## config.mk

```make
export PLATFORM = asap7
export DESIGN_NAME = rx_bit_timer
export DESIGN_NICKNAME = d
export VERILOG_FILES = /design/src/rtl/rx_bit_timer.sv
export SDC_FILE = /design/constraint.sdc
export NUM_CORES = 1
export LEC_CHECK = 0
export ABC_AREA = 1
export ABC_CLOCK_PERIOD_IN_PS = 487
export BUFFER_PORTS_ARGS = -buffer_cell BUFx2_ASAP7_75t_R
export CAP_MARGIN = 5
export CORE_UTILIZATION = 45
export CORNER = BC
export CTS_BUF_LIST = BUFx4_ASAP7_75t_R BUFx8_ASAP7_75t_R
export CTS_CLUSTER_DIAMETER = 5
export CTS_CLUSTER_SIZE = 20
export DETAILED_ROUTE_END_ITERATION = 7
export GPL_ROUTABILITY_DRIVEN = 0
export PLACE_DENSITY_LB_ADDON = 0.3
export RECOVER_POWER = 100
export SLEW_MARGIN = 20
export SYNTH_ARGS = -nofsm -noshare
export SYNTH_HDL_FRONTEND = slang
export SYNTH_SLANG_ARGS = --single-unit
export TNS_END_PERCENT = 10
```

## constraint.sdc

```tcl
# times in ps, capacitances in fF
create_clock -name clk -period 487 [get_ports clk]
set_input_delay 24.35 -clock clk [delete_from_list [all_inputs] [get_ports clk]]
set_output_delay 24.35 -clock clk [all_outputs]
set_load 10 [all_outputs]
```

## src/rtl/rx_bit_timer.sv

```systemverilog
// rx_bit_timer: USB receive bit/byte timer producing the sample strobe, bit index and per-packet byte count.
// Optional feature: define RX_BIT_TIMER_RESYNC_EN to let resync realign the bit period.
module rx_bit_timer #(
  parameter int CLKS_PER_BIT  = 8,
  parameter int SAMPLE_PHASE  = 3,
  parameter int BITS_PER_BYTE = 8,
  localparam int PHASE_W      = $clog2(CLKS_PER_BIT + 1),
  localparam int BIT_W        = (BITS_PER_BYTE > 1) ? $clog2(BITS_PER_BYTE) : 1
) (
  input  logic             clk,
  input  logic             n_rst,
  input  logic             enable_timer,
  input  logic             resync,
  input  logic             skip_bit,
  output logic             shift_enable,
  output logic             byte_received,
  output logic [BIT_W-1:0] bit_index,
  output logic [7:0]       byte_count,
  output logic             byte_ovf
);

  localparam logic [PHASE_W-1:0] SAMPLE_P   = PHASE_W'(SAMPLE_PHASE);
  localparam logic [PHASE_W-1:0] LAST_PHASE = PHASE_W'(CLKS_PER_BIT);
  localparam logic [PHASE_W-1:0] FIRST_P    = PHASE_W'(1);
  localparam logic [BIT_W-1:0]   LAST_BIT   = BIT_W'(BITS_PER_BYTE - 1);

  logic [PHASE_W-1:0] phase;
  logic [PHASE_W-1:0] phase_next;
  logic [BIT_W-1:0]   bit_cnt;
  logic               enable_q;
  logic               resync_hit;
  logic               count_shift;
  logic               byte_done;
  logic               enable_rise;

`ifdef RX_BIT_TIMER_RESYNC_EN
  assign resync_hit = resync;
`else
  logic unused_resync;
  assign unused_resync = resync;
  assign resync_hit    = 1'b0;
`endif

  assign shift_enable = enable_timer && (phase == SAMPLE_P);
  assign count_shift  = shift_enable && !skip_bit;
  assign byte_done    = count_shift && (bit_cnt == LAST_BIT);
  assign enable_rise  = enable_timer && !enable_q;
  assign bit_index    = bit_cnt;

  // Phase 0 means idle; a resync restarts the period even on the wrap cycle.
  always_comb begin
    phase_next = '0;
    if (enable_timer) begin
      if (resync_hit || (phase == '0) || (phase == LAST_PHASE)) begin
        phase_next = FIRST_P;
      end else begin
        phase_next = phase + 1'b1;
      end
    end
  end

  always_ff @(posedge clk or negedge n_rst) begin
    if (!n_rst) begin
      phase    <= '0;
      enable_q <= 1'b0;
    end else begin
      phase    <= phase_next;
      enable_q <= enable_timer;
    end
  end

  // Dropping enable discards any partial byte.
  always_ff @(posedge clk or negedge n_rst) begin
    if (!n_rst) begin
      bit_cnt       <= '0;
      byte_received <= 1'b0;
    end else if (!enable_timer) begin
      bit_cnt       <= '0;
      byte_received <= 1'b0;
    end else begin
      byte_received <= byte_done;
      if (count_shift) begin
        bit_cnt <= byte_done ? '0 : bit_cnt + 1'b1;
      end
    end
  end

  // Count and overflow persist while disabled so the controller can read them.
  always_ff @(posedge clk or negedge n_rst) begin
    if (!n_rst) begin
      byte_count <= 8'd0;
      byte_ovf   <= 1'b0;
    end else if (enable_rise) begin
      byte_count <= 8'd0;
      byte_ovf   <= 1'b0;
    end else if (byte_done) begin
      if (byte_count == 8'hFF) begin
        byte_ovf <= 1'b1;
      end else begin
        byte_count <= byte_count + 8'd1;
      end
    end
  end

endmodule
```

# After elaboration in Yosys (flattened, before gate mapping)

Index checks and enable logic that the tools add are counted.

Register bits: 18
Word-level logic and storage cells: 39
Input bits: 5
Output and inout bits: 14

Equality and inequality tests: 6
Reductions and logical operators: 12
$add $sub $neg: 3
Mux-type cells: 12

Operator list:

| operator                                              | number |
|---|---|
| two-way mux 8 bit                                     | 3 |
| two-way mux 3 bit                                     | 3 |
| adder 8 x 1 -> 8 bit, second input constant           | 1 |
| == test 8 bit, second input constant                  | 1 |
| two-way mux 4 bit                                     | 2 |
| adder 4 x 1 -> 4 bit, second input constant           | 1 |
| == test 4 x 2 -> 1 bit, second input constant         | 1 |
| == test 4 bit, second input constant                  | 1 |
| logical AND 1 bit                                     | 4 |
| zero test 4 bit                                       | 1 |
| two-way mux 1 bit                                     | 4 |
| AND reduction 2 bit                                   | 2 |
| nonzero test 2 bit                                    | 2 |
| adder 3 x 1 -> 3 bit, second input constant           | 1 |
| == test 3 bit, second input constant                  | 1 |
| zero test 1 bit                                       | 2 |
| inequality test 2 x 1 -> 1 bit, second input constant | 1 |
| inequality test 2 bit, second input constant          | 1 |
| logical OR 1 bit                                      | 1 |

# Longest topological paths before layout

Gate-level depths: netlist (run 1).

Depth in word-level cells: 7
Depth in mapped cells: 7

# Least setup slack after synthesis (run 1)

Ideal clock, no wire load.

Kind: reg2reg
Start point: register phase[0]
End point: register byte_count[0]
Path buffers: 0
Setup slack: 308.8 ps
Library setup time: 15.0 ps
Cell stages (with the launch flop): 8
Arrival time: 163.2 ps
Cells stage by stage: DFFASRHQNx1 -> NOR2x2 -> NAND2x2 -> NOR2x2 -> NAND3x2 -> OAI21x1 -> NAND2x1 -> NAND2x1

Word-level cells in the longest chain between the ends: 6

Ends and longest elaborated chain:

| element                              | line | text |
|---|---|---|
| from (decl)                          | 27   | `logic [PHASE_W-1:0] phase;` |
| from (signal assigned)               | 67   | `phase <= phase_next;` |
| == test 4 x 2 -> 1 bit               | 44   | `assign shift_enable = enable_timer && (phase == SAMPLE_P);` |
| logical AND 1 bit                    | 44   |  |
| net shift_enable                     | 15   | `output logic shift_enable,` |
| logical AND 1 bit                    | 45   | `assign count_shift = shift_enable && !skip_bit;` |
| logical AND 1 bit                    | 46   | `assign byte_done = count_shift && (bit_cnt == LAST_BIT);` |
| nonzero test 2 bit (no source line)  | --   |  |
| AND reduction 2 bit (no source line) | --   |  |
| to (signal assigned)                 | 100  | `byte_count <= byte_count + 8'd1;` |
| to (decl)                            | 18   | `output logic [7:0] byte_count,` |

The timed path passes the listed nets, and every way through them passes these cells.
A chain may end at the register's enable or synchronous reset.

# Worst setup path after layout (run 1)

Start point: register phase[0]
End point: output port shift_enable

Word-level cells in the longest chain between the ends: 2

Ends and longest elaborated chain:

| element                | line |
|---|---|
| == test 4 x 2 -> 1 bit | 44 |
| logical AND 1 bit      | 44 |
| to (decl)              | 15 |

Every way passes these cells.

==> flow_metrics.tcl, run 1 <==
set metrics [dict create \
    r2r_slack_ps 290 \
    postSynthAreaPerCell_um2 0.1464 \
    ys.warnings.count 1 \
    syn2layout_area_growth_pct 20.43 \
    slew_headroom_pct 81.64 \
    post-cts-setup-buffer-count 0 \
    rows 22 \
    synthTopCellsByArea "DFFASRHQNx1 41%, NAND2x1 11%, NAND3x2 5.2%, NOR2x2 5.2%, NAND3x1 4.8%" \
    grt_pass1_vias 1042 \
    grt_max_degree 19 \
    seqCellArea_um2 6.823 \
    final_cell_mix "21 x NAND2x1, 19 x INVx1, 19 x BUFx2" \
    path_clk_slew_ps 16 \
    max_cap_violations 0 \
    hp-class "in2async" \
    grt_pass1_wl_um 454 \
    drc 0 \
    ff2ff_path_depth 6 \
    cts.root.buffer_cell "BUFx4" \
    max_freq_mhz 5067 \
    dieArea_um2 65.89 \
    worst_pin_slew_ps 58.77 \
    cts_tree "built" \
    p_leak_nw 9.871 \
    grt_setup_unrepaired "false" \
    antenna_cells 0 \
    hold_violations 0 \
    multiInputGateArea_um2 8.573 \
    finClkSkew_ps 1.765 \
    chipWidth_um 8.117 \
    num_vias 1029 \
    wl_m4_um 14 \
    nFillCells 202 \
    die_y_um 8.117 \
    start_kind "flip-flop" \
    path_class "reg2out" \
    power_density_nw_per_um2 6277 \
    reg2reg_to "byte_count[0]" \
    synth_top_area_share_pct 40.52 \
    cp.arrival_ps 173 \
    place_area_um2 19.99 \
    nNetsFinal 160 \
    setup_viol 0 \
    drive_gt1_share_pct 30.52 \
    wl_per_cell_um 1.288 \
    io_buffers 17 \
    status "finished clean" \
    dpl.cell_count 192 \
    ys_seq_area_share_pct 40.52 \
    design_area_um2 20.28 \
    track_usage_pct 5.384 \
    ir_drop_uv 1966 \
    post-route-min-period_ps 197.4 \
    setup_tns_ps 0 \
    synth_top_area_cell "DFFASRHQNx1" \
    clk_latency_ps 38 \
    dr.max_layer_used "M5" \
    synth_area_um2 16.84 \
    cts_sinks 18 \
    final_common_cell "NAND2x1" \
    drt-total-wl_um 255 \
    grt_overflow_total 0 \
    final.period_utilization_pct 40.53 \
    fin_cells 198 \
    ioPinCount 19 \
    rr_startpoint "phase[0]" \
    syn_inst 115 \
    cts-htree-levels 1 \
    antenna_left 0 \
    wl_m2_um 95 \
    clockBufferDepth 2 \
    cp-end-kind "primary output" \
    drt-initial-drc-count 32 \
    cts_buffers 3 \
    initial_utilization_pct 46.88 \
    ys_seq_elements 18 \
    core_area_um2 35.93 \
    slew_viol_final 0 \
    crit_required_ps 463 \
    hpwl_um 206.7 \
    via_per_inst 5.197 \
    cp_max_fo 4 \
    synth.distinct_cells 23 \
    route.m3.wl_um 135 \
    drt-pass1-iter-count 2 \
]
==> worst max-delay path: stages, from the launching register on <==
cell         delay, ps
DFFASRHQNx1         50
NOR2x1              28
NAND2x2             19
NOR2x2              10
BUFx2               26
==> final cells by class <==
| cell class | count | area share [%] |
|---|---|---|
| multi-input combinational | 74 | 42.27 |
| sequential | 18 | 33.64 |
| timing repair buffer | 19 | 6.830 |
| tap | 44 | 6.326 |
| inverter | 21 | 4.673 |
| tie | 18 | 3.882 |
| clock buffer | 4 | 2.372 |
==> how the worst max path moves through the flow <==
stage                             start             to
final                          phase[0]   shift_enable
after global routing           phase[0]  byte_count[3]
after CTS                      phase[0]   shift_enable
after detailed placement       phase[0]  byte_count[4]
after global placement    byte_count[2]  byte_count[0]
after floorplan                phase[0]  byte_count[0]
==> power by group <==
part           internal [W]  switching [W]
registers         0.0000403     0.00000459
logic             0.0000126      0.0000282
clock network     0.0000240      0.0000177
==> flip-flops by register name, summed over array words and instances (netlist names) <==
name / count
byte_count: 8
phase: 4
bit_index: 3
byte_ovf: 1
byte_received: 1
enable_q: 1
==> cells in the mapped netlist <==
cell	number
NAND2x2	2
NOR2x1	5
TIEHIx1	1
OAI21x1	3
XNOR2x2	1
INVx1	18
AND3x1	5
DFFASRHQNx1	18
NOR3x2	1
NAND2x1	21
XOR2x2	3
OA211x2	1
AOI21x1	5
AO21x1	4
BUFx4f	1
OA21x2	2
AND2x2	4
NAND3x2	3
INVx2	3
NAND3x1	5
NOR3x1	1
AND2x4	2
NOR2x2	6
==> routing by layer <==
| metal | vias to the layer above | track usage, % |
|---|---|---|
| M7 | - | 0 |
| M3 | 43 | 11.20 |
| M4 | 15 | 1.498 |
| M2 | 561 | 11.44 |
| M1 | 410 | - |
| M5 | 0 | 2.163 |
| M6 | 0 | 0 |
==> metrics by stage <==
step | hold slack (ps) | util (%) | setup WS, ps | power [W]
2_1_floorplan | 7.447 | - | 308.8 | 0.00008018
5_1_grt | 3.859 | 56.45 | 282.9 | 0.0001317
3_5_place_dp | 32.23 | 55.64 | 308.2 | 0.00008695
4_1_cts | 3.308 | 57.39 | 291.8 | 0.0001285
3_3_place_gp | 32.21 | 55.64 | 309.4 | 0.00008669
6_report | 2.538 | 56.45 | 289.6 | 0.0001273
==> cells by family after synthesis <==
logic type / after synthesis / share of synthesized area, %
other: 1 / 0.2597
xor gates and xnor gates: 4 / 3.810
DFF: 18 / 40.52
buffers and inverters: 22 / 6.407
and+or+nand+nor: 55 / 39.48
AOI/OAI and AO/OA: 15 / 9.524
==> what timing repair did <==
item | 4_1_cts | 5_1_grt
endpoints found under the hold margin | 19 | 0
hold buffers | 2 | 0
gates resized for setup | 0 | 0
(Power assumes the default switching activity.)
==> inputs of run 2 (changes only) <==
ABC_CLOCK_PERIOD_IN_PS = 160   (was 487)
clock period = 160 ps   (was 487 ps; I/O delays follow)
==> run 2 against run 1 <==
Net effect: design area rose by 10%; critical path depth did not move; largest power group is now combinational logic; the flow now finishes with violations (setup timing); first-iteration DRC count fell by 69%; global-route usage rose by 0.20 points.
==> flow_metrics.tcl, run 2 (synthesis gave the netlist of run 1 again) <==
set metrics [dict create \
    chipWidth_um 8.117 \
    antenna_left 0 \
    setup_viol 7 \
    wl_m2_um 105 \
    reg2reg_to "byte_count[1]" \
    cp.arrival_ps 156 \
    registers.top_by_ff_count "byte_count" \
    finish.utilization_pct 62.34 \
    ff2ff_path_depth 6 \
    violations "setup timing" \
    nNetsFinal 180 \
    status "finished with violations" \
    slew_headroom_pct 81.38 \
    num_vias 1087 \
    power_density_nw_per_um2 18110 \
    drt-initial-drc-count 10 \
    io_buffers 17 \
    grt_pass1_wl_um 482 \
    grt_overflow_total 0 \
    worst_hold_slack_ps 3.991 \
    crit_path_frequent_cell "NOR2x2" \
    core_area_um2 35.93 \
    largest_reg_flops 8 \
    grt_setup_unrepaired "true" \
    final.period_utilization_pct 102.4 \
    max_freq_mhz 6103 \
    slowest_stage "DFFASRHQNx1" \
    path_depth 4 \
    wl_per_cell_um 1.225 \
    grt_max_degree 19 \
    slew_viol_final 0 \
    cts-htree-levels 1 \
    cpPeakStageDelay_ps 51 \
    dr.max_layer_used "M5" \
    holdPathEnd "byte_received" \
    dpl.cell_count 208 \
    setup_tns_ps -14.94 \
    holdPathStages 3 \
    die_y_um 8.117 \
    cts_sinks 18 \
    path_class "reg2out" \
    rows 22 \
    clockBufferDepth 2 \
    wl_m4_um 15 \
    dieArea_um2 65.89 \
    cts_buffers 3 \
    ioPinCount 19 \
    cts.root.buffer_cell "BUFx4" \
    post-route-min-period_ps 163.8 \
    r2r_slack_ps -2 \
    worst_pin_slew_ps 59.59 \
    drt-pass1-iter-count 2 \
    via_per_inst 4.986 \
    finClkSkew_ps 1.610 \
    crit_buf_inv 1 \
    path_clk_slew_ps 16 \
    cp-end-kind "primary output" \
    hpwl_um 218 \
    drt-total-wl_um 267 \
    antenna_cells 0 \
    crit_required_ps 152 \
    setup_ws_ps -3.847 \
    rr_startpoint "byte_count[3]" \
    cp_max_fo 3 \
    final_cell_mix "21 x NAND2x1, 21 x BUFx2, 18 x INVx1, 18 x DFFASRHQNx1, 18 x TIEHIx1" \
    drc 0 \
    critPathTopFamily "flip-flops" \
    cts_tree "built" \
    drive_gt1_share_pct 40.80 \
    min_from "skip_bit" \
    p_leak_nw 12.46 \
    track_usage_pct 5.581 \
    fin_cells 218 \
    grt_pass1_vias 1141 \
    max_cap_violations 0 \
    clk_latency_ps 38 \
    hold_violations 0 \
    hp-class "in2reg" \
    start_kind "flip-flop" \
    worstPathCellList "NOR2x2, NAND2x2, NOR2x2, BUFx6f" \
    initial_utilization_pct 46.88 \
    route.m3.wl_um 133 \
    pre_cts_ws_ps -4.404 \
    syn2layout_area_growth_pct 32.99 \
    ir_drop_uv 4843 \
]
==> run 2: cell count changes in the layout (fill, tap and decap cells not counted), sizes merged <==
| cell | before | now |
|---|---|---|
| BUF | 23 | 43 |
==> run 2: tightest hold or removal path, delay by kind of cell <==
kind / cells / cell delay [ps]
buf+inv: 2 / 33
simple gates: 1 / 13
==> run 2: worst max-delay path by stage <==
stage | from | end
after global routing | phase[0] | shift_enable
final | phase[0] | shift_enable
after detailed placement | byte_count[2] | byte_count[3]
after floorplan | phase[0] | byte_count[0]
after global placement | byte_count[2] | byte_count[1]
after CTS | phase[0] | byte_count[0]
==> run 2: routing by layer <==
metal	vias up	global-route usage, %
M7	-	0
M6	0	0
M5	0	2.556
M4	15	1.685
M3	36	10.91
M2	588	12.28
M1	448	-
==> run 2: power by group <==
group / total, W / switching, W / internal, W
Clock: 0.000128 / 0.0000550 / 0.0000730
Combinational: 0.000142 / 0.0000918 / 0.0000502
Sequential: 0.000135 / 0.0000130 / 0.000122
==> run 2: per-stage QoR <==
step	total power, W	area, µm²
floorplan	0.0002441	17.58
global placement	0.0002746	21.39
detailed placement	0.0002759	21.39
CTS	0.0004059	22.31
global route	0.0004175	22.39
finish	0.0004055	22.39
==> run 2: timing repair <==
item	in CTS	in global routing
hold buffers	5	0
endpoints found under the hold margin	22	0
endpoints found under the setup margin	6	11
resized for setup	3	1
setup buffers	0	1
gates cloned	0	0
pin swaps	6	7
==> run 2: final cells by class <==
type	count	area, µm²
sequential	18	6.823
clock buffer	4	0.4811
tie	18	0.7873
inverter	21	0.9623
multi-input combinational	74	8.894
fill	192	13.53
tap	44	1.283
timing repair buffer	39	3.164
==> inputs of run 3 (changes only) <==
ABC_CLOCK_PERIOD_IN_PS = 200   (was 160)
clock period = 200 ps   (was 160 ps; I/O delays follow)
==> run 3 against run 2 <==
Net effect: the run ends with hold timing unresolved; flip-flop and latch count unchanged; non-clock buffer count shrank 17; power is 23% lower; sequential power decreased by 19%; design area decreased by 7.9%; via count decreased by 2.5%; utilization is 4.9 points lower; largest cell class unchanged; largest power group is now registers.
==> flow_metrics.tcl, run 3 (synthesis gave the netlist of run 1 again) <==
set metrics [dict create \
    finClkSkew_ps 1.693 \
    rows 22 \
    antenna_left 0 \
    cp.arrival_ps 209 \
    ir_drop_uv 3889 \
    final.period_utilization_pct 91.66 \
    nFillCells 200 \
    pre_cts_ws_ps 20.18 \
    hold_violations 1 \
    slew_headroom_pct 81.59 \
    worst_pin_slew_ps 58.90 \
    drt-initial-drc-count 11 \
    die_y_um 8.117 \
    dieArea_um2 65.89 \
    drive_gt1_share_pct 32.48 \
    initial_utilization_pct 46.88 \
    crit_required_ps 226 \
    start_kind "flip-flop" \
    grt_max_degree 19 \
    status "finished with violations" \
    path_clk_slew_ps 16 \
    clockBufferDepth 2 \
    post-route-min-period_ps 183.3 \
    nNetsFinal 163 \
    fin_cells 201 \
    violations "hold timing" \
    slowest_stage "DFFASRHQNx1" \
    final_cell_mix "22 x BUFx2, 21 x NAND2x1, 19 x INVx1" \
    grt_overflow_total 0 \
    hp-class "in2async" \
    grt_pass1_wl_um 458 \
    setup_viol 0 \
    cts_buffers 3 \
    track_usage_pct 5.470 \
    drt-total-wl_um 259 \
    io_buffers 17 \
    cts.root.buffer_cell "BUFx4" \
    p_leak_nw 10.05 \
    cts_tree "built" \
    wl_per_cell_um 1.289 \
    max_cap_violations 0 \
    chipWidth_um 8.117 \
    total_power_w 0.0003132 \
    setup_tns_ps 0 \
    cts_sinks 18 \
    via_per_inst 5.274 \
    cts.repair.resized 0 \
    grt_setup_unrepaired "false" \
    power_density_nw_per_um2 15180 \
    registers.top_by_ff_count "byte_count" \
    ioPinCount 19 \
    worst_hold_slack_ps -0.6274 \
    setup_ws_ps 16.68 \
    clk_latency_ps 38 \
    antenna_cells 0 \
    hpwl_um 204.4 \
    cpPeakStageDelay_ps 50 \
    num_vias 1060 \
    syn2layout_area_growth_pct 22.51 \
    dpl.cell_count 193 \
    slew_viol_final 0 \
    drc 0 \
    path_class "reg2reg" \
    core_area_um2 35.93 \
    final_common_cell "BUFx2" \
    max_freq_mhz 5455 \
    drt-pass1-iter-count 2 \
    grt_pass1_vias 1095 \
    cts-htree-levels 1 \
    largest_reg_flops 8 \
    cp_max_fo 5 \
    cp-end-kind "flip-flop" \
    worstPathCellList "NOR2x1, NAND2x2, NOR2x2, NAND3x1, OAI21x1, NAND2x1, NAND2x1" \
    crit_path_frequent_cell "NAND2x1" \
]
## run 3: cell count changes in the layout (fill, tap and decap cells not counted), sizes merged
cell / change
BUF: -17
## run 3: worst paths after layout
| check | cells after the start | to | slack, ps | startpoint |
|---|---|---|---|---|
| min reg2reg | 1 | byte_count[7] | 45 | byte_count[7] |
| max | 7 | byte_count[2] | 17 | phase[0] |
| min | 3 | phase[3] | -0.6 | n_rst |
| min in group clk | 3 | byte_received | 6 | skip_bit |
| max reg2reg | 7 | byte_count[2] | 17 | phase[0] |
| max in group asynchronous | 3 | bit_index[0] | 187 | n_rst |
## run 3: timing repair
| action | 4_1_cts | 5_1_grt |
|---|---|---|
| hold buffers | 4 | 0 |
| setup buffers | 0 | 0 |
| endpoints found under the hold margin | 21 | 0 |
## run 3: through the flow
step | cell area, µm² | hold slack (ps) | utilization, %
after detailed placement | 20.08 | 18.11 | 55.88
after floorplan | 17.58 | -6.904 | -
final | 20.63 | -0.6274 | 57.43
after CTS | 20.85 | 0.06289 | 58.04
after global routing | 20.63 | 0.6384 | 57.43
after global placement | 20.08 | 17.84 | 55.88
## run 3: final cells by class
cell class,instances,area (µm²),share of cell area (%)
Multi-Input combinational cell,74,8.704,42.19
Timing Repair Buffer,22,1.604,7.774
Sequential cell,18,6.823,33.07
Tie cell,18,0.7873,3.816
Clock buffer,4,0.4811,2.332
Tap cell,44,1.283,6.219
Inverter,21,0.9477,4.594
## run 3: power by group
group	leakage, nW	total [W]	internal [W]	switching (W)
sequential	1.87	0.000109	0.0000980	0.0000115
clock	0.381	0.000103	0.0000584	0.0000445
combinational	7.80	0.000101	0.0000313	0.0000695
total	10.0	0.000313	0.000188	0.000125
## run 3: routing by layer
metal / global-route usage, % / wire, µm / vias to the layer above
M1: - / - / 415
M2: 11.02 / 95 / 581
M3: 11.49 / 134 / 49
M4: 1.373 / 15 / 15
M5: 2.883 / 15 / 0
M6: 0 / 0 / 0
M7: 0 / 0 / -
## run 3: worst max-delay path, delay by kind of cell (launching register included)
kind            cells  cell delay, ps
simple gates        6              89
compound gates      1              29
flops               1              50
